Note: the PDK is modified. The flow below ran on ASAP7 with modified .lib files, in which the cells' delays, pin capacitances and power were randomly rescaled. The results are therefore not those of the original ASAP7. The other PDK files (.lef, .gds, wire RC) are unchanged.

==> config.mk <==
export PLATFORM = asap7
export DESIGN_NAME = note_sequencer
export DESIGN_NICKNAME = d
export VERILOG_FILES = /design/src/rtl/note_seq_pkg.sv /design/src/rtl/note_sequencer_beat_timer.sv /design/src/rtl/note_sequencer.sv
export SDC_FILE = /design/constraint.sdc
export NUM_CORES = 1
export LEC_CHECK = 0
export BC_NLDM_LIB_FILES = /design/modified/asap7sc7p5t_AO_RVT_FF_nldm_211120.lib /design/modified/asap7sc7p5t_INVBUF_RVT_FF_nldm_220122.lib /design/modified/asap7sc7p5t_OA_RVT_FF_nldm_211120.lib /design/modified/asap7sc7p5t_SIMPLE_RVT_FF_nldm_211120.lib /design/modified/asap7sc7p5t_SEQ_RVT_FF_nldm_220123.lib
export BUFFER_PORTS_ARGS = -buffer_cell BUFx2_ASAP7_75t_R
export CAP_MARGIN = 20
export CORE_ASPECT_RATIO = 2
export CORE_UTILIZATION = 30
export CORNER = BC
export DETAILED_ROUTE_END_ITERATION = 6
export GPL_ROUTABILITY_DRIVEN = 0
export PLACE_DENSITY_LB_ADDON = 0.1
export SLEW_MARGIN = 15
export SYNTH_ARGS = -nofsm -noshare
export SYNTH_HDL_FRONTEND = slang
export SYNTH_HIERARCHICAL = 1
export SYNTH_MINIMUM_KEEP_SIZE = 0
export SYNTH_SLANG_ARGS = --single-unit
==> constraint.sdc <==
# times in ps, capacitances in fF
create_clock -name clk -period 259 [get_ports clk]
set_input_delay 64.75 -clock clk [delete_from_list [all_inputs] [get_ports clk]]
set_output_delay 64.75 -clock clk [all_outputs]
set_load 5 [all_outputs]
==> src/rtl/note_seq_pkg.sv <==
// note_seq_pkg
// Shared definitions for the note sequencer: FSM state encoding and the
// widths of the lane pattern, song ROM address and beat index.
package note_seq_pkg;

  localparam int LANE_W      = 4;   // lanes per beat pattern
  localparam int SONG_ADDR_W = 13;  // song ROM address width
  localparam int BEAT_IDX_W  = 8;   // beat index width (0..255)

  typedef enum logic [2:0] {
    ST_IDLE  = 3'd0,
    ST_FETCH = 3'd1,
    ST_LATCH = 3'd2,
    ST_HOLD  = 3'd3,
    ST_DONE  = 3'd4
  } state_e;

endpackage

==> src/rtl/note_sequencer_beat_timer.sv <==
// beat_timer
// Counts clock cycles within one beat. The count is cleared by clr_i,
// advances by one per cycle while en_i is high, and saturates at
// BEAT_CYCLES-1 so it can never leave its legal range.
// Ports:
//   clk      - clock, rising edge
//   reset_n  - asynchronous active-low reset
//   clr_i    - synchronous clear (wins over en_i)
//   en_i     - count enable (deasserted while playback is paused)
//   tc_o     - terminal count: count == BEAT_CYCLES-1
module beat_timer #(
  parameter  int BEAT_CYCLES = 12500000,
  localparam int CNT_W       = $clog2(BEAT_CYCLES)
) (
  input  logic clk,
  input  logic reset_n,
  input  logic clr_i,
  input  logic en_i,
  output logic tc_o
);

  logic [CNT_W-1:0] count_q;
  logic [CNT_W-1:0] count_d;

  assign tc_o = (count_q == CNT_W'(BEAT_CYCLES - 1));

  always_comb begin
    count_d = count_q;
    if (clr_i) begin
      count_d = '0;
    end else if (en_i && !tc_o) begin
      count_d = count_q + CNT_W'(1);
    end
  end

  always_ff @(posedge clk or negedge reset_n) begin
    if (!reset_n) begin
      count_q <= '0;
    end else begin
      count_q <= count_d;
    end
  end

endmodule

==> src/rtl/note_sequencer.sv <==
// note_sequencer
// Steps through a song stored in an external ROM, one lane pattern per beat.
// Each beat runs FETCH (address presented) -> LATCH (ROM data arrives and is
// captured) -> HOLD (remaining cycles of the beat). After beat LAST_BEAT the
// FSM passes through DONE for one cycle and returns to IDLE.
// Ports:
//   clk         - clock, rising edge
//   reset_n     - asynchronous active-low reset
//   start       - begin playback from beat 0 (honoured only in IDLE)
//   stop        - abort playback, clears beat index and lanes
//   pause       - level; freezes FSM, timer, beat index and lanes
//   rom_addr    - song ROM address, {5'b0, beat_idx}
//   rom_data    - ROM lane pattern, valid one cycle after rom_addr
//   note_valid  - one-cycle pulse in the first HOLD cycle of each beat
//   note_lanes  - lane pattern of the current beat
//   beat_idx    - current beat index
//   busy        - high whenever not IDLE
//   done        - one-cycle pulse after the final beat
module note_sequencer
  import note_seq_pkg::*;
#(
  parameter int BEAT_CYCLES = 12500000,
  parameter int LAST_BEAT   = 231
) (
  input  logic                   clk,
  input  logic                   reset_n,
  input  logic                   start,
  input  logic                   stop,
  input  logic                   pause,
  output logic [SONG_ADDR_W-1:0] rom_addr,
  input  logic [LANE_W-1:0]      rom_data,
  output logic                   note_valid,
  output logic [LANE_W-1:0]      note_lanes,
  output logic [BEAT_IDX_W-1:0]  beat_idx,
  output logic                   busy,
  output logic                   done
);

  state_e                  state_q, state_d;
  logic [BEAT_IDX_W-1:0]   beat_idx_q, beat_idx_d;
  logic [LANE_W-1:0]       note_lanes_q, note_lanes_d;
  logic                    note_valid_q, note_valid_d;

  logic timer_clr;
  logic timer_en;
  logic timer_tc;
  logic in_play;
  logic last_beat;
  logic beat_end;

  assign in_play   = (state_q == ST_FETCH) || (state_q == ST_LATCH) ||
                     (state_q == ST_HOLD);
  assign last_beat = (beat_idx_q == BEAT_IDX_W'(LAST_BEAT));
  // Final cycle of an unpaused beat: the timer is at BEAT_CYCLES-1 in HOLD.
  assign beat_end  = (state_q == ST_HOLD) && !pause && timer_tc;

  // The timer is held at zero outside playback and restarted at every beat
  // boundary, so FETCH always sees 0 and LATCH sees 1.
  assign timer_clr = stop || !in_play || beat_end;
  assign timer_en  = in_play && !pause;

  beat_timer #(
    .BEAT_CYCLES (BEAT_CYCLES)
  ) u_beat_timer (
    .clk     (clk),
    .reset_n (reset_n),
    .clr_i   (timer_clr),
    .en_i    (timer_en),
    .tc_o    (timer_tc)
  );

  // State register
  always_ff @(posedge clk or negedge reset_n) begin
    if (!reset_n) begin
      state_q <= ST_IDLE;
    end else begin
      state_q <= state_d;
    end
  end

  // Next-state logic: stop beats pause, pause beats everything else.
  always_comb begin
    state_d = state_q;
    unique case (state_q)
      ST_IDLE: begin
        if (start && !stop) state_d = ST_FETCH;
      end
      ST_FETCH: begin
        if (stop)        state_d = ST_IDLE;
        else if (!pause) state_d = ST_LATCH;
      end
      ST_LATCH: begin
        if (stop)        state_d = ST_IDLE;
        else if (!pause) state_d = ST_HOLD;
      end
      ST_HOLD: begin
        if (stop)          state_d = ST_IDLE;
        else if (beat_end) state_d = last_beat ? ST_DONE : ST_FETCH;
      end
      ST_DONE: begin
        state_d = ST_IDLE;
      end
      default: begin
        state_d = ST_IDLE;
      end
    endcase
  end

  // Datapath next-state
  always_comb begin
    beat_idx_d   = beat_idx_q;
    note_lanes_d = note_lanes_q;
    if (state_q != ST_IDLE && stop) begin
      beat_idx_d   = '0;
      note_lanes_d = '0;
    end else begin
      if (state_q == ST_IDLE && start) begin
        beat_idx_d = '0;
      end
      if (state_q == ST_LATCH && !pause) begin
        note_lanes_d = rom_data;
      end
      if (beat_end && !last_beat) begin
        beat_idx_d = beat_idx_q + BEAT_IDX_W'(1);
      end
    end
  end

  // The pulse is tied to the LATCH->HOLD transition, so it appears exactly
  // once per beat in the first HOLD cycle regardless of later pausing.
  assign note_valid_d = (state_q == ST_LATCH) && (state_d == ST_HOLD);

  always_ff @(posedge clk or negedge reset_n) begin
    if (!reset_n) begin
      beat_idx_q   <= '0;
      note_lanes_q <= '0;
      note_valid_q <= 1'b0;
    end else begin
      beat_idx_q   <= beat_idx_d;
      note_lanes_q <= note_lanes_d;
      note_valid_q <= note_valid_d;
    end
  end

  // Output logic
  always_comb begin
    busy       = (state_q != ST_IDLE);
    done       = (state_q == ST_DONE);
    beat_idx   = beat_idx_q;
    note_lanes = note_lanes_q;
    note_valid = note_valid_q;
    rom_addr   = {{(SONG_ADDR_W - BEAT_IDX_W){1'b0}}, beat_idx_q};
  end

endmodule

==> asap7_excerpts/config.mk <==
# From asap7/config.mk (excerpt)
# The design's config.mk overrides what is set with ?=.
export DONT_USE_CELLS          = *x1p*_ASAP7* *xp*_ASAP7*
export DONT_USE_CELLS          += SDF* ICG*
export IO_PLACER_H             ?= M4
export IO_PLACER_V             ?= M5
export MIN_ROUTING_LAYER       ?= M2
export MIN_CLK_ROUTING_LAYER   ?= M4
export MAX_ROUTING_LAYER       ?= M7
==> asap7_excerpts/tech.lef <==
# From asap7/lef/asap7_tech_1x_201209.lef (excerpt)
LAYER M1
  TYPE ROUTING ;
  DIRECTION VERTICAL ;
  PITCH 0.036 ;
  WIDTH 0.018 ;
END M1
LAYER M2
  TYPE ROUTING ;
  DIRECTION HORIZONTAL ;
  WIDTH 0.018 ;
  PITCH 0.045 0.036 ;
END M2
LAYER M3
  TYPE ROUTING ;
  DIRECTION VERTICAL ;
  PITCH 0.036 ;
  WIDTH 0.018 ;
END M3
LAYER M4
  TYPE ROUTING ;
  DIRECTION HORIZONTAL ;
  PITCH 0.048 ;
  WIDTH 0.024 ;
END M4
LAYER M5
  TYPE ROUTING ;
  DIRECTION VERTICAL ;
  PITCH 0.048 ;
  WIDTH 0.024 ;
END M5
LAYER M6
  TYPE ROUTING ;
  DIRECTION HORIZONTAL ;
  PITCH 0.064 ;
  WIDTH 0.032 ;
END M6
LAYER M7
  TYPE ROUTING ;
  DIRECTION VERTICAL ;
  PITCH 0.064 ;
  WIDTH 0.032 ;
  TYPE ROUTING ;
  DIRECTION VERTICAL ;
END M7
# From asap7/lef/asap7sc7p5t_28_R_1x_220121a.lef (excerpt)
SITE asap7sc7p5t
  CLASS CORE ;
  SIZE 0.054 BY 0.270 ;
END asap7sc7p5t
==> asap7_excerpts/setRC.tcl <==
# From asap7/setRC.tcl (excerpt)
# kohm/um and fF/um, for estimates until the routed wires are extracted.
set_layer_rc -layer M2 -resistance 4.62311E-02 -capacitance 1.84542E-01
set_layer_rc -layer M3 -resistance 3.63251E-02 -capacitance 1.53955E-01
set_layer_rc -layer M4 -resistance 2.03083E-02 -capacitance 1.89434E-01
set_layer_rc -layer M5 -resistance 1.93005E-02 -capacitance 1.71593E-01
set_layer_rc -layer M6 -resistance 1.18619E-02 -capacitance 1.76146E-01
set_layer_rc -layer M7 -resistance 1.25311E-02 -capacitance 1.47030E-01
set_wire_rc -signal -resistance 3.23151E-02 -capacitance 1.73323E-01
set_wire_rc -clock -resistance 5.13971E-02 -capacitance 1.44549E-01
==> asap7_excerpts/modified/cells.lib <==
/* Modified .lib (not the original ASAP7 values) */
/* Excerpt of the modified library that the flow read. Cells: for some kinds of gate, the type with
   the most instances after synthesis (run 1). It also covers part of the worst setup path after
   layout (run 1). Delay tables are given for some arcs of that path, cut to the rows and columns
   near its slews and loads. Further tables are examples, with their first few index points only.
   Units and nominal conditions, the same in each file, are given once. Other cells, attributes and
   tables are omitted. */
/* /design/modified/asap7sc7p5t_AO_RVT_FF_nldm_211120.lib (modified) */
library (asap7sc7p5t_AO_RVT_FF_nldm_211120) {
  delay_model : table_lookup;
  capacitive_load_unit (1,ff);
  leakage_power_unit : "1pW";
  time_unit : "1ps";
  voltage_unit : "1V";
  input_threshold_pct_fall : 50;
  input_threshold_pct_rise : 50;
  nom_voltage : 0.77;
  output_threshold_pct_fall : 50;
  output_threshold_pct_rise : 50;
  slew_lower_threshold_pct_fall : 10;
  slew_lower_threshold_pct_rise : 10;
  slew_upper_threshold_pct_fall : 90;
  slew_upper_threshold_pct_rise : 90;
  lu_table_template (delay_template_7x7_x1) {
    variable_1 : input_net_transition;
    variable_2 : total_output_net_capacitance;
  }
  cell (AO21x1_ASAP7_75t_R) {
    area : 0.08748;
    leakage_power () {
      value : 51.6695;
    }
    pin (Y) {
      direction : output;
      function : "(A1 * A2) + (B)";
      timing () {
        related_pin : "A1";
        timing_sense : positive_unate;
        timing_type : combinational;
        cell_rise (delay_template_7x7_x1) {
          index_1 ("5, 10");
          index_2 ("0.72, 1.44");
          values ( \
            "14.5205, 17.1992", \
            "15.5544, 18.2375" \
          );
        }
      }
    }
    pin (A1) {
      direction : input;
      capacitance : 0.564207;
      rise_capacitance : 0.564207;
      fall_capacitance : 0.556553;
    }
    pin (A2) {
      direction : input;
      capacitance : 0.577097;
      rise_capacitance : 0.577097;
      fall_capacitance : 0.576941;
    }
    pin (B) {
      direction : input;
      capacitance : 0.577361;
      rise_capacitance : 0.570404;
      fall_capacitance : 0.577361;
    }
  }
}
/* /design/modified/asap7sc7p5t_INVBUF_RVT_FF_nldm_220122.lib (modified) */
library (asap7sc7p5t_INVBUF_RVT_FF_nldm_211120) {
  lu_table_template (delay_template_7x7_x1) {
    variable_1 : input_net_transition;
    variable_2 : total_output_net_capacitance;
  }
  power_lut_template (power_template_7x7_x1) {
    variable_1 : input_transition_time;
    variable_2 : total_output_net_capacitance;
  }
  cell (BUFx2_ASAP7_75t_R) {
    area : 0.0729;
    leakage_power () {
      value : 77.411;
    }
    pin (Y) {
      direction : output;
      function : "A";
      internal_power () {
        related_pin : "A";
        rise_power (power_template_7x7_x1) {
          index_1 ("5, 10");
          index_2 ("1.44, 2.88, 5.76");
          values ( \
            "0.317683, 0.33218, 0.347568", \
            "0.308174, 0.320798, 0.335446" \
          );
        }
      }
    }
    pin (A) {
      direction : input;
      capacitance : 0.530879;
      rise_capacitance : 0.530879;
      fall_capacitance : 0.53057;
    }
  }
  cell (BUFx3_ASAP7_75t_R) {
    area : 0.08748;
    pin (Y) {
      direction : output;
      function : "A";
      timing () {
        related_pin : "A";
        timing_sense : positive_unate;
        timing_type : combinational;
        cell_rise (delay_template_7x7_x1) {
          index_1 ("5, 10, 20");
          index_2 ("5.76, 11.52");
          values ( \
            "11.1563, 14.8234", \
            "12.1884, 15.8503", \
            "14.0721, 17.7044" \
          );
        }
      }
    }
    pin (A) {
      direction : input;
      capacitance : 0.638032;
      rise_capacitance : 0.637897;
      fall_capacitance : 0.638032;
    }
  }
  cell (INVx1_ASAP7_75t_R) {
    area : 0.04374;
    leakage_power () {
      value : 26.093;
    }
    pin (Y) {
      direction : output;
      function : "!A";
      timing () {
        related_pin : "A";
        timing_sense : negative_unate;
        timing_type : combinational;
        cell_rise (delay_template_7x7_x1) {
          index_1 ("5, 10");
          index_2 ("0.72, 1.44, 2.88");
          values ( \
            "4.11845, 5.68443, 8.75088", \
            "5.29046, 7.01793, 10.0706" \
          );
        }
      }
    }
    pin (A) {
      direction : input;
      capacitance : 0.540136;
      rise_capacitance : 0.540106;
      fall_capacitance : 0.540136;
    }
  }
}
/* /design/modified/asap7sc7p5t_OA_RVT_FF_nldm_211120.lib (modified) */
library (asap7sc7p5t_OA_RVT_FF_nldm_211120) {
  lu_table_template (delay_template_7x7_x1) {
    variable_1 : input_net_transition;
    variable_2 : total_output_net_capacitance;
  }
  cell (OA21x2_ASAP7_75t_R) {
    area : 0.10206;
    leakage_power () {
      value : 113.657;
    }
    pin (Y) {
      direction : output;
      function : "(A1 * B) + (A2 * B)";
      timing () {
        related_pin : "A2";
        timing_sense : positive_unate;
        timing_type : combinational;
        cell_rise (delay_template_7x7_x1) {
          index_1 ("5, 10, 20, 40");
          index_2 ("1.44, 2.88");
          values ( \
            "14.91, 17.3986", \
            "16.2607, 18.749", \
            "18.9324, 21.4142", \
            "22.5876, 25.1342" \
          );
        }
      }
    }
    pin (A1) {
      direction : input;
      capacitance : 0.575072;
      rise_capacitance : 0.567412;
      fall_capacitance : 0.575072;
    }
    pin (A2) {
      direction : input;
      capacitance : 0.603096;
      rise_capacitance : 0.603096;
      fall_capacitance : 0.603032;
    }
    pin (B) {
      direction : input;
      capacitance : 0.591779;
      rise_capacitance : 0.591779;
      fall_capacitance : 0.585204;
    }
  }
}
/* /design/modified/asap7sc7p5t_SIMPLE_RVT_FF_nldm_211120.lib (modified) */
library (asap7sc7p5t_SIMPLE_RVT_FF_nldm_250407) {
  lu_table_template (delay_template_7x7) {
    variable_1 : input_net_transition;
    variable_2 : total_output_net_capacitance;
  }
  power_lut_template (power_template_7x7) {
    variable_1 : input_transition_time;
    variable_2 : total_output_net_capacitance;
  }
  cell (AND3x1_ASAP7_75t_R) {
    area : 0.08748;
    cell_leakage_power : 74.7995;
    leakage_power () {
      value : 74.7995;
    }
    pin (Y) {
      direction : output;
      function : "(A * B * C)";
    }
    pin (A) {
      direction : input;
      capacitance : 0.476925;
      rise_capacitance : 0.476268;
      fall_capacitance : 0.476925;
    }
    pin (B) {
      direction : input;
      capacitance : 0.447086;
      rise_capacitance : 0.447086;
      fall_capacitance : 0.438931;
    }
    pin (C) {
      direction : input;
      capacitance : 0.471154;
      rise_capacitance : 0.471154;
      fall_capacitance : 0.462439;
    }
  }
  cell (AND5x1_ASAP7_75t_R) {
    area : 0.11664;
    pin (Y) {
      direction : output;
      function : "(A * B * C * D * E)";
      timing () {
        related_pin : "D";
        timing_sense : positive_unate;
        timing_type : combinational;
        cell_rise (delay_template_7x7) {
          index_1 ("5, 10, 20, 40");
          index_2 ("5.76, 11.52");
          values ( \
            "50.2146, 68.8381", \
            "51.1088, 69.7505", \
            "52.6578, 71.2758", \
            "55.1374, 73.8186" \
          );
        }
      }
      timing () {
        related_pin : "E";
        timing_sense : positive_unate;
        timing_type : combinational;
        cell_rise (delay_template_7x7) {
          index_1 ("5, 10");
          index_2 ("5.76, 11.52");
          values ( \
            "50.6116, 69.23", \
            "51.3597, 69.9763" \
          );
        }
      }
    }
    pin (A) {
      direction : input;
      capacitance : 0.41302;
      rise_capacitance : 0.411657;
      fall_capacitance : 0.41302;
    }
    pin (B) {
      direction : input;
      capacitance : 0.380358;
      rise_capacitance : 0.380358;
      fall_capacitance : 0.372963;
    }
    pin (C) {
      direction : input;
      capacitance : 0.379327;
      rise_capacitance : 0.379327;
      fall_capacitance : 0.371272;
    }
    pin (D) {
      direction : input;
      capacitance : 0.379092;
      rise_capacitance : 0.379092;
      fall_capacitance : 0.370595;
    }
    pin (E) {
      direction : input;
      capacitance : 0.409096;
      rise_capacitance : 0.409096;
      fall_capacitance : 0.399965;
    }
  }
  cell (NAND2x1_ASAP7_75t_R) {
    area : 0.08748;
    cell_leakage_power : 48.195;
    leakage_power () {
      value : 48.195;
    }
    pin (Y) {
      direction : output;
      function : "(!A) + (!B)";
      timing () {
        related_pin : "A";
        timing_sense : negative_unate;
        timing_type : combinational;
        cell_rise (delay_template_7x7) {
          index_1 ("5, 10, 20");
          index_2 ("0.72, 1.44, 2.88");
          values ( \
            "8.14269, 10.2451, 14.3318", \
            "9.86368, 11.9786, 16.0931", \
            "12.909, 15.4254, 19.7022" \
          );
        }
      }
    }
    pin (A) {
      direction : input;
      capacitance : 0.755286;
      rise_capacitance : 0.755286;
      fall_capacitance : 0.731717;
    }
    pin (B) {
      direction : input;
      capacitance : 0.756385;
      rise_capacitance : 0.755258;
      fall_capacitance : 0.756385;
    }
  }
  cell (NOR2x1_ASAP7_75t_R) {
    area : 0.08748;
    cell_leakage_power : 54.5888;
    leakage_power () {
      value : 54.5888;
    }
    pin (Y) {
      direction : output;
      function : "(!A * !B)";
      timing () {
        related_pin : "A";
        timing_sense : negative_unate;
        timing_type : combinational;
        cell_rise (delay_template_7x7) {
          index_1 ("5, 10");
          index_2 ("0.72, 1.44");
          values ( \
            "6.45256, 8.24906", \
            "7.61158, 9.46542" \
          );
        }
      }
    }
    pin (A) {
      direction : input;
      capacitance : 1.11123;
      rise_capacitance : 1.07381;
      fall_capacitance : 1.11123;
    }
    pin (B) {
      direction : input;
      capacitance : 1.12627;
      rise_capacitance : 1.12627;
      fall_capacitance : 1.12427;
    }
  }
  cell (OR3x1_ASAP7_75t_R) {
    area : 0.08748;
    cell_leakage_power : 66.9822;
    leakage_power () {
      value : 66.9822;
    }
    pin (Y) {
      direction : output;
      function : "(A) + (B) + (C)";
      timing () {
        related_pin : "A";
        timing_sense : positive_unate;
        timing_type : combinational;
        cell_rise (delay_template_7x7) {
          index_1 ("5, 10, 20");
          index_2 ("0.72, 1.44, 2.88");
          values ( \
            "12.1823, 14.7206, 19.4783", \
            "13.8985, 16.44, 21.2068", \
            "16.2426, 18.8207, 23.6527" \
          );
        }
      }
      internal_power () {
        related_pin : "C";
        rise_power (power_template_7x7) {
          index_1 ("5, 10");
          index_2 ("0.72, 1.44");
          values ( \
            "0.396078, 0.409039", \
            "0.386217, 0.396524" \
          );
        }
      }
    }
    pin (A) {
      direction : input;
      capacitance : 0.555641;
      rise_capacitance : 0.555641;
      fall_capacitance : 0.554597;
    }
    pin (B) {
      direction : input;
      capacitance : 0.521209;
      rise_capacitance : 0.511241;
      fall_capacitance : 0.521209;
    }
    pin (C) {
      direction : input;
      capacitance : 0.549328;
      rise_capacitance : 0.538189;
      fall_capacitance : 0.549328;
    }
  }
  cell (TIEHIx1_ASAP7_75t_R) {
    area : 0.04374;
    cell_leakage_power : 0.778361;
    leakage_power () {
      value : 0.778361;
    }
    pin (H) {
      direction : output;
      function : "1";
    }
  }
  cell (XNOR2x2_ASAP7_75t_R) {
    area : 0.16038;
    cell_leakage_power : 114.23;
    leakage_power () {
      value : 114.23;
    }
    pin (Y) {
      direction : output;
      function : "(A * B) + (!A * !B)";
      timing () {
        related_pin : "A";
        timing_sense : non_unate;
        timing_type : combinational;
        cell_rise (delay_template_7x7) {
          index_1 ("5, 10, 20");
          index_2 ("1.44, 2.88, 5.76");
          values ( \
            "13.8927, 15.4118, 18.1392", \
            "14.6668, 16.1895, 18.9142", \
            "16.0216, 17.5425, 20.2742" \
          );
        }
      }
    }
    pin (A) {
      direction : input;
      capacitance : 0.974016;
      rise_capacitance : 0.968247;
      fall_capacitance : 0.974016;
    }
    pin (B) {
      direction : input;
      capacitance : 0.912906;
      rise_capacitance : 0.912906;
      fall_capacitance : 0.826395;
    }
  }
}
/* /design/modified/asap7sc7p5t_SEQ_RVT_FF_nldm_220123.lib (modified) */
library (asap7sc7p5t_SEQ_RVT_FF_nldm_220123) {
  lu_table_template (delay_template_7x7) {
    variable_1 : input_net_transition;
    variable_2 : total_output_net_capacitance;
  }
  power_lut_template (passive_power_template_7x1) {
    variable_1 : input_transition_time;
  }
  cell (DFFASRHQNx1_ASAP7_75t_R) {
    area : 0.37908;
    leakage_power () {
      value : 177.324;
    }
    pin (QN) {
      direction : output;
      function : "IQN";
      timing () {
        related_pin : "CLK";
        timing_sense : non_unate;
        timing_type : rising_edge;
        cell_rise (delay_template_7x7) {
          index_1 ("10, 20, 40");
          index_2 ("1.44, 2.88, 5.76, 11.52");
          values ( \
            "36.5409, 41.6151, 50.0332, 64.3882", \
            "38.897, 43.9708, 52.3915, 66.7411", \
            "42.3132, 47.3884, 55.8085, 70.1523" \
          );
        }
      }
    }
    pin (CLK) {
      direction : input;
      capacitance : 0.377364;
      rise_capacitance : 0.377364;
      fall_capacitance : 0.377219;
      internal_power () {
        when : "(!D * !RESETN * !SETN * !QN)";
        rise_power (passive_power_template_7x1) {
          index_1 ("5, 10");
          values ( \
            "0.304395, 0.299991" \
          );
        }
      }
    }
    pin (D) {
      direction : input;
      capacitance : 0.467572;
      rise_capacitance : 0.467572;
      fall_capacitance : 0.465383;
    }
    pin (RESETN) {
      direction : input;
      capacitance : 0.602182;
      rise_capacitance : 0.602182;
      fall_capacitance : 0.600227;
    }
    pin (SETN) {
      direction : input;
      capacitance : 0.873345;
      rise_capacitance : 0.871582;
      fall_capacitance : 0.873345;
    }
    ff (IQN,IQNN) {
      clear : "!SETN";
      clocked_on : "CLK";
      next_state : "!D";
      preset : "!RESETN";
    }
  }
}
The following results are with the modified .lib, not the original.
**After elaboration in Yosys (flattened, before gate mapping)**

Cells that the tools add are included.
W data, S select, Z words.

- Register bits: 40
- Input bits: 9
- Output and inout bits: 28
- Logic and storage cells: 54

- Add/subtract/negate cells: 2
- Equal/unequal tests: 7
- Mux-type cells: 16
- Reductions and logical operators: 24

Operator list:

| operator | count |
|---|---|
| $mux W24 | 2 |
| $add A24 B1 Y24 const B | 1 |
| $eq A24 B24 Y1 const B | 1 |
| $mux W3 | 8 |
| $mux W8 | 3 |
| $pmux W3 S4 | 1 |
| $logic_and A1 B1 Y1 | 10 |
| $eq A3 B2 Y1 const B | 3 |
| $add A8 B1 Y8 const B | 1 |
| $eq A8 B8 Y1 const B | 1 |
| $mux W4 | 2 |
| $reduce_bool A3 Y1 | 2 |
| $logic_not A1 Y1 | 5 |
| $logic_or A1 B1 Y1 | 4 |
| $reduce_bool A2 Y1 | 2 |
| $eq A3 B1 Y1 const B | 1 |
| $eq A3 B3 Y1 const B | 1 |
| $logic_not A3 Y1 | 1 |

**Logic depth before layout (Yosys ltp)**

Gate-level depths: netlist (run 1).

- Word-level depth: 8
- Mapped depth: 13
- Gate-level depth less buffers: 8

**By module**

Netlist (run 1), hierarchy kept.

By module, submodules not included:

| module | instances | cells an instance | area each (µm²) | sequential area each (µm²) |
|---|---|---|---|---|
| beat_timer | 1 | 127 | 19.318 | 9.098 |
| note_sequencer | 1 | 126 | 16.300 | 6.065 |

**Worst setup path after synthesis (run 1)**

Ideal clock, no wire load.

- Path type: reg-to-reg
- Start: register u_beat_timer.count_q[0]
- End: register u_beat_timer.count_q[20]
- Library setup time: 5.0 ps
- Arrival: 258.6 ps
- Data required time: 254.0 ps
- Path slack: -4.6 ps
- Stages on the path, launching flop included: 13
- Path buffers: 5
- Period minus slack after synthesis: 263.6 ps
- Path through: DFFASRHQNx1 OR5x1 BUFx3 NOR2x1 AND3x1 BUFx2 AND5x1 BUFx2 OR4x1 BUFx2 INVx1 BUFx2 OA211x2

- Word-level cells in the longest chain between the ends: 4
- Elaborated cells between the ends (all ways): 9
- Those cells by class: add/sub: 1; eq/ne: 1; mux: 2; reduce/logical: 5

Ends and longest elaborated chain:

| what | RTL line | text |
|---|---|---|
| from (decl) | note_sequencer_beat_timer.sv:22 | `logic [CNT_W-1:0] count_q;` |
| from (signal assigned) | note_sequencer_beat_timer.sv:40 | `count_q <= count_d;` |
| $eq A24 B24 Y1 (*) | note_sequencer_beat_timer.sv:25 | `assign tc_o = (count_q == CNT_W'(BEAT_CYCLES - 1));` |
| net timer_tc | note_sequencer.sv:46 | `logic timer_tc;` |
| $logic_and A1 B1 Y1 (*) | note_sequencer.sv:55 | `assign beat_end = (state_q == ST_HOLD) && !pause && timer_tc;` |
| $logic_or A1 B1 Y1 (*) | note_sequencer.sv:59 | `assign timer_clr = stop \|\| !in_play \|\| beat_end;` |
| net timer_clr | note_sequencer.sv:44 | `logic timer_clr;` |
| $mux W24 / $reduce_bool A2 Y1 (equally long branches) | -- |  |

Mark *: on every way through the listed nets, which the timed path passes. The rest lies on a longest branch. The select of a mux whose other input is x is not followed.
A chain may end at the register's enable or synchronous reset.

**Final worst setup path (run 1)**

- Start: register u_beat_timer.count_q[8]
- End: register beat_idx_q[2] (netlist: beat_idx[2])

- Word-level cells in the longest chain between the ends: 5
- Elaborated cells between the ends (all ways): 6
- Those cells by class: eq/ne: 1; mux: 2; reduce/logical: 3

Ends and longest elaborated chain:

| what | RTL line | text |
|---|---|---|
| $eq A24 B24 Y1 (*) | note_sequencer_beat_timer.sv:25 |  |
| net timer_tc | note_sequencer.sv:46 |  |
| $logic_and A1 B1 Y1 (*) | note_sequencer.sv:55 |  |
| $logic_and A1 B1 Y1 (*) | note_sequencer.sv:123 | `if (beat_end && !last_beat) begin` |
| $mux W8 | note_sequencer.sv:123 |  |
| $mux W8 | note_sequencer.sv:113 | `if (state_q != ST_IDLE && stop) begin` |
| to (signal assigned) | note_sequencer.sv:139 | `beat_idx_q <= beat_idx_d;` |
| to (decl) | note_sequencer.sv:40 | `logic [BEAT_IDX_W-1:0] beat_idx_q, beat_idx_d;` |

Mark *: on every way through the listed nets, which the timed path passes. The rest lies on a longest branch.

**Use of the excerpt's cells after synthesis (run 1)**

Cells by type:

| cell | count | total area (µm²) |
|---|---|---|
| DFFASRHQNx1 | 40 | 15.163 |
| INVx1 | 29 | 1.268 |
| BUFx2 | 24 | 1.750 |
| OR3x1 | 17 | 1.487 |
| OA21x2 | 13 | 1.327 |
| AND3x1 | 12 | 1.050 |
| NAND2x1 | 11 | 0.962 |
| NOR2x1 | 7 | 0.612 |
| AND5x1 | 6 | 0.700 |
| XNOR2x2 | 3 | 0.481 |
| AO21x1 | 3 | 0.262 |
| TIEHIx1 | 2 | 0.087 |
| BUFx3 | 1 | 0.087 |
| types not in the excerpt (19) | 85 | 10.381 |
| total | 253 | 35.619 |

**Slew, load and delay along the final worst setup path (run 1)**

With extracted wires. A load is pins plus wire; the timer also models wire resistance, so a delay can differ from the table's value at that load.

- Path type: reg-to-reg
- Launch clock arrival: 27.0 ps

Arcs:

| cell | timing arc | edges | input wire delay (ps) | input slew (ps) | load (fF) | cell delay (ps) | arrival at the output (ps) |
|---|---|---|---|---|---|---|---|
| DFFASRHQNx1 | CLK to QN | rise to rise | 0.0 | 10.2 | 3.16 | 42.3 | 69.3 |
| AND2x2 | A to Y | rise to rise | 0.5 | 25.7 | 0.58 | 19.4 | 89.2 |
| AND5x1 | E to Y | rise to rise | 0.1 | 7.3 | 2.16 | 39.2 | 128.4 |
| AND3x1 | B to Y | rise to rise | 0.4 | 24.1 | 1.51 | 26.8 | 155.7 |
| AND5x1 | D to Y | rise to rise | 0.1 | 16.3 | 1.30 | 37.7 | 193.5 |
| BUFx3 | A to Y | rise to rise | 0.1 | 18.2 | 6.28 | 13.6 | 207.1 |
| AND5x1 | D to Y | rise to rise | 0.8 | 11.8 | 0.73 | 35.1 | 243.0 |
| OA21x2 | A2 to Y | rise to rise | 0.1 | 14.8 | 0.53 | 16.0 | 259.1 |

- Arrival: 259.1 ps
- Data required time: 274.8 ps
- Path slack: 15.7 ps

The following results are with the modified .lib, not the original.
==> results_dict.tcl, run 1 <==
set metrics [dict create \
    design.final.nets 335 \
    detail_route.iter0.violations 37 \
    worst_ep_required_time_ps 275 \
    clock_sinks 40 \
    filler_cell_count 630 \
    place_ws_ps 17.61 \
    final_min_period_over_clock_period 0.9396 \
    clock_latency_reported_for_the_late_side_of_the_worst_skew_pair_ps 28 \
    cts_setup_buffers 0 \
    clock-skew-final_ps 1.673 \
    yosysMostFrequentCell "DFFASRHQNx1_ASAP7_75t_R" \
    combined_area_of_the_multi_input_logic_cells_um2 17.13 \
    drt_drc_violations_left 0 \
    setup.worst_path.start "u_beat_timer/count_q[8]" \
    synthToLayoutAreaGrowth_pct 21.78 \
    overflow 0 \
    synth_area_um2 35.62 \
    synthDominantCellAreaShare 0.4257 \
    core_area_um2 115.9 \
    clock_period_minus_worst_slack_ps 243.3 \
    totalNegativeSetupSlack_ps 0 \
    post_synth.cell_area_avg_um2 0.1408 \
    post-route-util 0.3741 \
    ys_top_cells_by_area "DFFASRHQNx1_ASAP7_75t_R, BUFx2_ASAP7_75t_R, OR3x1_ASAP7_75t_R" \
    layout-drive-gt1-share 0.3436 \
    ff2ff_setup_slack_ps 16 \
    die_h_um 17.41 \
    ir_drop_v 0.002511 \
    synth-seq-area-share 0.4257 \
    final-setup-viol-count 0 \
    postRouteWirelength_um 792 \
    die_width_um 9.704 \
    rsz0062_at_grt "no" \
    timing.max_slew.rel_slack 0.7571 \
    seq_area_um2 15.16 \
    grt_start_max_net_pins 41 \
    slew_viol_final 0 \
    cts_root_buffer "BUFx4_ASAP7_75t_R" \
    cts_tree "built" \
    clk_pin_slew_ps 11 \
    num_antenna_cells 0 \
    postSynth.asyncResetShare 1.000 \
    boundaryPins 37 \
    max_clock_freq_ghz 4.109 \
    crit_path_end "beat_idx[2]" \
    cap_viol_max_count 0 \
    post-route-cell-area_um2 43.38 \
    detail_route.wirelength.m2_um 252 \
    grt_first_pass_wirelength_um 1256 \
    power_per_cell_area_nw_per_um2 8113 \
    static-leakage-power_uw 0.01900 \
    clock_tree.htree_level_count 2 \
    postSynthCellCount 253 \
    drt_pre_antenna_iters 4 \
    cts_resized 0 \
    reg2reg_to "beat_idx[2]" \
    tightest_slew_ps 77.71 \
    cts_made_buffers 5 \
    status "finished clean" \
    regToRegStartpoint "u_beat_timer/count_q[8]" \
    placedInstanceArea_um2 42.72 \
    first_global_vias 2532 \
    viasPerCell 5.886 \
    placement.io_buffers 31 \
    post_dr_wirelength_cell_um 1.808 \
    critical_path.endpoint_type "flip-flop" \
    postRouteAntennaNets 0 \
    number_of_storage_elements_in_the_synthesis_netlist 40 \
    vias 2578 \
    topRoutingLayerUsed "M5" \
    worst-setup-path-type "reg2reg" \
    yosysUniqueCellTypes 32 \
    crit_arrival_ps 259 \
    placement_rows 56 \
    critPathMaxFanout 10 \
    starting_density_of_the_core 0.3072 \
    synth_flop_cell "DFFASRHQNx1_ASAP7_75t_R" \
    layout_setup_ws_ps 15.65 \
    global_route.usage.total 0.05858 \
    worst_setup_path_start_kind "flip-flop" \
    hp-class "reg2reg" \
    synth_top_cells_by_count "DFFASRHQNx1_ASAP7_75t_R, INVx1_ASAP7_75t_R, BUFx2_ASAP7_75t_R" \
    finalHoldWorstSlack_ps 41.35 \
    finalHoldViolCount 0 \
    clk_path_buf_depth 2 \
    fp.dieArea_um2 168.9 \
    dp.final_hpwl_um 620.8 \
    wl_m3_um 481 \
    m4WireLength_um 33 \
    cts.hold.buffers_added 0 \
    yosys.area.top_type "DFFASRHQNx1_ASAP7_75t_R" \
    reg2regPathDepth 7 \
    yosys_warnings 33 \
]
==> sequential cells by signal (all words and copies together) (netlist names) <==
signal	count
u_beat_timer/count_q	24
beat_idx	8
note_lanes	4
state_q	3
note_valid	1
==> routing by layer <==
metal / global-route usage / vias up
M7: 0 / -
M6: 0 / 0
M5: 0.02191 / 0
M4: 0.01177 / 22
M3: 0.1445 / 99
M2: 0.1017 / 1473
M1: - / 984
==> worst max-delay path: stages (launching register included) <==
cell                     delay, ps
DFFASRHQNx1_ASAP7_75t_R         42
AND2x2_ASAP7_75t_R              19
AND5x1_ASAP7_75t_R              39
AND3x1_ASAP7_75t_R              27
AND5x1_ASAP7_75t_R              38
BUFx3_ASAP7_75t_R               14
AND5x1_ASAP7_75t_R              35
OA21x2_ASAP7_75t_R              16
==> area by class of cell <==
class / count / share of cell area
tie: 45 / 0.04538
sequential: 40 / 0.3496
inverter: 29 / 0.02924
multi-input combinational: 155 / 0.3950
tap: 112 / 0.07529
timing repair buffer: 50 / 0.09042
clock inverter: 2 / 0.003361
clock buffer: 5 / 0.01176
==> logic make-up after synthesis <==
kind of cell | count (synthesis) | share of synthesized area
buf+inv | 55 | 0.09128
flops | 40 | 0.4257
simple gates | 105 | 0.2906
compound gates | 44 | 0.1617
xor+xnor | 6 | 0.02702
other cells | 3 | 0.003684
==> report_power, final <==
| part | internal [µW] | switching, µW |
|---|---|---|
| Clock | 70.6 | 64.1 |
| Sequential | 130 | 5.57 |
| Combinational | 33.5 | 47.5 |
==> worst min-delay path by stage <==
stage / endpoint / cells past startpoint / slack [ps] / from
2_1_floorplan: u_beat_timer/count_q[17] / 1 / 37 / u_beat_timer/count_q[17]
3_3_place_gp: u_beat_timer/count_q[17] / 1 / 40 / u_beat_timer/count_q[17]
3_5_place_dp: u_beat_timer/count_q[17] / 1 / 41 / u_beat_timer/count_q[17]
4_1_cts: u_beat_timer/count_q[17] / 1 / 41 / u_beat_timer/count_q[17]
5_1_grt: u_beat_timer/count_q[17] / 1 / 43 / u_beat_timer/count_q[17]
6_report: u_beat_timer/count_q[17] / 1 / 41 / u_beat_timer/count_q[17]
==> cells in the final DEF (no fill, tap or decap), drive strengths merged, types with 4 or more instances in the layout <==
cell type / synthesis / final
OAI21: 9 / 9
OR5: 9 / 9
AND5: 6 / 6
OA31: 6 / 6
NOR3: 4 / 4
AND3: 15 / 15
AND2: 11 / 11
TIEHI: 2 / 40
BUF: 26 / 55
DFFASRHQN: 40 / 40
OR3: 18 / 18
TIELO: 1 / 5
NAND2: 11 / 11
AND4: 8 / 8
OA21: 13 / 13
NOR2: 7 / 7
INV: 29 / 31
OA211: 8 / 8
OR4: 12 / 12
==> through the flow <==
step,total power (µW),std cells
6_report,351.9,438
5_1_grt,368.5,438
4_1_cts,357.3,438
3_5_place_dp,220.3,431
3_3_place_gp,220.6,431
2_1_floorplan,197.4,295
No activity file was read; power rests on OpenSTA's default activity.
==> run 2, diff against run 1 <==
Settings changed: RECOVER_POWER set to 100.
The following results are with the modified .lib, not the original.
==> results_dict.tcl, run 2 (same netlist as run 1, synthesis figures left out) <==
set metrics [dict create \
    layout-drive-gt1-share 0.3436 \
    cts_tree "built" \
    cpMostUsedCell "BUFx2_ASAP7_75t_R" \
    core_area_um2 115.9 \
    overflow 0 \
    cts_resized 0 \
    global_route.usage.total 0.05858 \
    cts_made_buffers 5 \
    worst_ep_required_time_ps 283 \
    starting_density_of_the_core 0.3072 \
    ir_drop_v 0.002511 \
    grt_start_max_net_pins 41 \
    totalNegativeSetupSlack_ps 0 \
    clock-skew-final_ps 1.666 \
    cts_setup_buffers 0 \
    postRouteWirelength_um 792 \
    status "finished clean" \
    clock_latency_reported_for_the_late_side_of_the_worst_skew_pair_ps 28 \
    clock_sinks 40 \
    boundaryPins 37 \
    grt_first_pass_wirelength_um 1256 \
    hp-start "u_beat_timer/count_q[17]" \
    viasPerCell 5.884 \
    clock_period_minus_worst_slack_ps 245.5 \
    worst-setup-path-type "reg2reg" \
    drt_drc_violations_left 0 \
    max_flop_register "u_beat_timer/count_q" \
    hold-path-cell-count 1 \
    critPathSlowestCell "OR5x1_ASAP7_75t_R" \
    detail_route.iter0.violations 40 \
    final_min_period_over_clock_period 0.9480 \
    placement_rows 56 \
    vias 2577 \
    fp.dieArea_um2 168.9 \
    cap_viol_max_count 0 \
    combined_area_of_the_multi_input_logic_cells_um2 17.13 \
    final-setup-viol-count 0 \
    design.final.nets 335 \
    drt_pre_antenna_iters 3 \
    num_antenna_cells 0 \
    power_per_cell_area_nw_per_um2 8112 \
    postRouteAntennaNets 0 \
    layout.cells.most_common_list "DFFASRHQNx1_ASAP7_75t_R, TIEHIx1_ASAP7_75t_R, BUFx2_ASAP7_75t_R, INVx1_ASAP7_75t_R, OR3x1_ASAP7_75t_R" \
    clock_tree.htree_level_count 2 \
    clk_pin_slew_ps 11 \
    static-leakage-power_uw 0.01872 \
    seq_area_um2 15.16 \
    worst_setup_path_start_kind "flip-flop" \
    post_dr_wirelength_cell_um 1.808 \
    max_clock_freq_ghz 4.073 \
    cts.hold.buffers_added 0 \
    finalHoldViolCount 0 \
    ff2ff_setup_slack_ps 13 \
    hp-class "reg2reg" \
    synthToLayoutAreaGrowth_pct 21.45 \
    regToRegStartpoint "u_beat_timer/count_q[8]" \
    die_width_um 9.704 \
    reg2reg_to "beat_idx[4]" \
    tightest_slew_ps 77.64 \
    largest_register_ff_count 24 \
    hold_critical_path_endpoint "u_beat_timer/count_q[17]" \
    dp.final_hpwl_um 620.8 \
    timing.max_slew.rel_slack 0.7574 \
    first_global_vias 2532 \
    critical_path.endpoint_type "flip-flop" \
    filler_cell_count 632 \
    placement.io_buffers 31 \
    finalHoldWorstSlack_ps 41.51 \
    crit_arrival_ps 270 \
    reg2regPathDepth 9 \
    slew_viol_final 0 \
    crit_path_cell_trace "AND2x2, AND5x1, AND3x1, BUFx2, INVx1, OR5x1, BUFx2, OA31x2, OA21x2" \
    rsz0062_at_grt "no" \
    worst_path_largest_cell_delay_ps 42 \
    cts_root_buffer "BUFx4_ASAP7_75t_R" \
    critPathMaxFanout 7 \
    clk_path_buf_depth 2 \
    die_h_um 17.41 \
]
-- run 2: changes by cell type in the layout (fill, tap and decap cells not counted) --
cell | previous run | this run
BUFx2_ASAP7_75t_R | 31 | 39
BUFx3_ASAP7_75t_R | 19 | 11
-- run 2: worst max path at each step --
stage,from,to,cells after the start
floorplan,u_beat_timer/count_q[0],u_beat_timer/count_q[20],12
global placement,u_beat_timer/count_q[8],u_beat_timer/count_q[20],7
detailed placement,pause,u_beat_timer/count_q[13],8
CTS,u_beat_timer/count_q[3],u_beat_timer/count_q[20],7
global route,u_beat_timer/count_q[20],u_beat_timer/count_q[7],8
finish,u_beat_timer/count_q[8],beat_idx[4],9
-- run 2: critical path: cells and delay by family, from the launching register on --
family | cells | cell delay, ps
buf+inv | 3 | 36
flops | 1 | 42
compound gates | 2 | 34
simple gates | 4 | 127
-- run 2: through the flow --
stage	cell area [µm²]	cells	util	power [µW]	setup slack [ps]
after floorplan	37.57	295	-	197.4	0.2537
after global placement	42.72	431	0.3685	220.6	17.01
after detailed placement	42.72	431	0.3685	220.3	17.61
after CTS	43.38	438	0.3741	357.3	16.09
after global routing	43.26	438	0.3731	367.5	5.554
final	43.26	438	0.3731	350.9	13.46
-- run 2: layout make-up --
class	instances	area share
repair buffers	50	0.08797
inverters	29	0.02932
multi-input cells	155	0.3960
flip-flops and latches	40	0.3505
tie cells	45	0.04550
clock buffers	5	0.01180
well taps	112	0.07550
clock inverters	2	0.003370
-- run 2: report_power, final --
part / total, µW / leakage [µW] / switching (µW) / internal (µW)
Combinational: 80.0 / 0.0146 / 47.4 / 32.6
Sequential: 136 / 0.00374 / 5.57 / 130
Clock: 135 / 0.000417 / 64.2 / 70.6
Total: 351 / 0.0187 / 117 / 234
-- run 2: per-layer routing --
layer / wire [µm] / part of all wire / track usage / up-vias
M7: 0 / 0 / 0 / -
M6: 0 / 0 / 0 / 0
M5: 24 / 0.030 / 0.02191 / 0
M4: 33 / 0.042 / 0.01177 / 22
M3: 481 / 0.61 / 0.1445 / 93
M2: 252 / 0.32 / 0.1017 / 1478
M1: - / - / - / 984
==> run 3, diff against run 2 <==
Settings changed: BUFFER_PORTS_ARGS -buffer_cell BUFx2_ASAP7_75t_R to -buffer_cell BUFx4_ASAP7_75t_R, SYNTH_HIERARCHICAL 1 to unset, SYNTH_MINIMUM_KEEP_SIZE 0 to unset.
The following results are with the modified .lib, not the original.
==> results_dict.tcl, run 3 <==
set metrics [dict create \
    cts_resized 0 \
    clock_latency_reported_for_the_late_side_of_the_worst_skew_pair_ps 28 \
    postSynth.asyncResetShare 1.000 \
    detail_route.wirelength.m2_um 281 \
    worst-setup-path-type "reg2reg" \
    worst_ep_required_time_ps 274 \
    critical_path.endpoint_type "flip-flop" \
    layout.cells.most_common_list "DFFASRHQNx1_ASAP7_75t_R, TIEHIx1_ASAP7_75t_R, BUFx4_ASAP7_75t_R, INVx1_ASAP7_75t_R, NAND2x1_ASAP7_75t_R" \
    post-layout-total-power_uw 393.2 \
    clock-skew-final_ps 2.045 \
    grt_start_max_net_pins 41 \
    postRouteAntennaNets 0 \
    static-leakage-power_uw 0.02021 \
    combined_area_of_the_multi_input_logic_cells_um2 19.89 \
    ff2ff_setup_slack_ps 14 \
    detail_route.iter0.violations 45 \
    num_antenna_cells 0 \
    die_h_um 18.08 \
    dp.final_hpwl_um 727.6 \
    cts_tree "built" \
    ys_top_cells_by_area "DFFASRHQNx1_ASAP7_75t_R, BUFx2_ASAP7_75t_R, NAND2x1_ASAP7_75t_R" \
    synth_comb_area_leader "simple AND/OR/NAND/NOR gates" \
    final_min_period_over_clock_period 0.9445 \
    max_clock_freq_ghz 4.088 \
    synth_flop_cell "DFFASRHQNx1_ASAP7_75t_R" \
    yosysUniqueCellTypes 26 \
    layout-drive-gt1-share 0.3070 \
    worst_setup_path_start_kind "flip-flop" \
    synth_top_cells_by_count "DFFASRHQNx1_ASAP7_75t_R, INVx1_ASAP7_75t_R, BUFx2_ASAP7_75t_R" \
    post_dr_wirelength_cell_um 1.973 \
    vias 2860 \
    clk_pin_slew_ps 11 \
    cts_root_buffer "BUFx4_ASAP7_75t_R" \
    clock_sinks 40 \
    postSynthCellCount 289 \
    reg2regPathDepth 5 \
    yosysMostFrequentCell "DFFASRHQNx1_ASAP7_75t_R" \
    cap_viol_max_count 0 \
    yosys.area.top_type "DFFASRHQNx1_ASAP7_75t_R" \
    cts_setup_buffers 0 \
    synthToLayoutAreaGrowth_pct 21.32 \
    clk_path_buf_depth 2 \
    hp-class "reg2reg" \
    yosys_warnings 1 \
    grt_first_pass_wirelength_um 1457 \
    placement.io_buffers 31 \
    synth-seq-area-share 0.3910 \
    regToRegStartpoint "u_beat_timer.count_q[20]" \
    slew_viol_final 0 \
    fp.dieArea_um2 181.5 \
    reg2reg_to "beat_idx[5]" \
    power_per_cell_area_nw_per_um2 8357 \
    design.final.nets 363 \
    status "finished clean" \
    filler_cell_count 691 \
    finalHoldViolCount 0 \
    totalNegativeSetupSlack_ps 0 \
    rsz0062_at_grt "no" \
    post-route-util 0.3696 \
    seq_area_um2 15.16 \
    post_synth_fa_ha_maj_area_fraction 0 \
    drt_pre_antenna_iters 2 \
    hold-path-cell-count 1 \
    global_route.usage.total 0.06526 \
    synth_simple_gate_area_frac 0.3139 \
    ir_drop_v 0.004138 \
    critPathMaxFanout 6 \
    timing.max_slew.rel_slack 0.7399 \
    placement_rows 59 \
    number_of_storage_elements_in_the_synthesis_netlist 40 \
    largest_register_ff_count 24 \
    wl_m3_um 573 \
    max_flop_register "u_beat_timer.count_q" \
    place_ws_ps 20.06 \
    post_synth.cell_area_avg_um2 0.1342 \
    hold_critical_path_endpoint "beat_idx[7]" \
    post-route-cell-area_um2 47.05 \
    viasPerCell 6.047 \
    first_global_vias 2806 \
    m4WireLength_um 48 \
    final-setup-viol-count 0 \
    crit_arrival_ps 260 \
    overflow 0 \
    layout_setup_ws_ps 14.37 \
    synthDominantCellAreaShare 0.3910 \
    synth_xor_area_frac 0.01654 \
    synth_area_um2 38.78 \
    starting_density_of_the_core 0.3046 \
    core_area_um2 127.3 \
    hp-start "beat_idx[7]" \
    drt_drc_violations_left 0 \
    postRouteWirelength_um 933 \
    boundaryPins 37 \
    synth_compound_area_frac 0.1823 \
    placedInstanceArea_um2 46.29 \
    cts.hold.buffers_added 0 \
    clock_period_minus_worst_slack_ps 244.6 \
    clock_tree.htree_level_count 2 \
    tightest_slew_ps 83.23 \
    die_width_um 10.04 \
    cts_made_buffers 5 \
]
run 3: cell types whose count changed after synthesis, sizes merged, moves of 5 or more:
cell and change:
OA31 -5, OA21 -7, AND2 -5, AO211 +6
OR2 +13, AND5 -5, NAND2 +11, AND4 -6
OAI21 +6, OR4 +6
run 3: cells by family (layout without fill, tap and decap cells):
| family | count (synthesis) | after routing |
|---|---|---|
| other | 2 | 45 |
| buffers and inverters | 63 | 86 |
| xor gates and xnor gates | 4 | 4 |
| DFF | 40 | 40 |
| and+or+nand+nor | 129 | 129 |
| AOI/OAI and AO/OA | 51 | 51 |
run 3: critical path, cell delays in order (launching register included):
cell and delay [ps]:
DFFASRHQNx1_ASAP7_75t_R 41, OR4x1_ASAP7_75t_R 48, OR5x1_ASAP7_75t_R 42, OR4x1_ASAP7_75t_R 49, OR5x1_ASAP7_75t_R 44, OAI21x1_ASAP7_75t_R 7
run 3: cell type report:
class / count / area share
timing repair buffer: 45 / 0.09173
inverter: 33 / 0.03068
tie: 45 / 0.04183
tap: 118 / 0.07313
sequential: 40 / 0.3223
clock buffer: 8 / 0.01766
multi-input combinational: 184 / 0.4227
run 3: worst max-delay path by stage:
stage                        startpoint  depth (start not counted)                       end
3_5_place_dp   u_beat_timer.count_q[20]                          5  u_beat_timer.count_q[12]
6_report       u_beat_timer.count_q[20]                          5               beat_idx[5]
5_1_grt        u_beat_timer.count_q[20]                          6   u_beat_timer.count_q[6]
2_1_floorplan   u_beat_timer.count_q[0]                          6               beat_idx[0]
4_1_cts        u_beat_timer.count_q[20]                          5               beat_idx[5]
3_3_place_gp   u_beat_timer.count_q[20]                          5  u_beat_timer.count_q[19]
run 3: metal layers:
layer | vias to the layer above | track usage | share of wire
M1 | 1081 | - | -
M3 | 111 | 0.1663 | 0.61
M2 | 1646 | 0.1067 | 0.30
M4 | 22 | 0.01521 | 0.051
M5 | 0 | 0.02208 | 0.031
M6 | 0 | 0 | 0
M7 | - | 0 | 0
run 3: per-stage QoR:
stage | instances | hold slack, ps
2_1_floorplan | 332 | 33.33
3_3_place_gp | 465 | 36.19
3_5_place_dp | 465 | 36.33
4_1_cts | 473 | 36.49
5_1_grt | 473 | 37.13
6_report | 473 | 35.99
run 3: power by group:
group,total (µW),internal [µW],leakage (µW),switching (µW)
clock,169,104,0.000552,64.8
sequential,134,129,0.00374,5.42
combinational,90.2,40.4,0.0159,49.8
total,393,273,0.0202,120
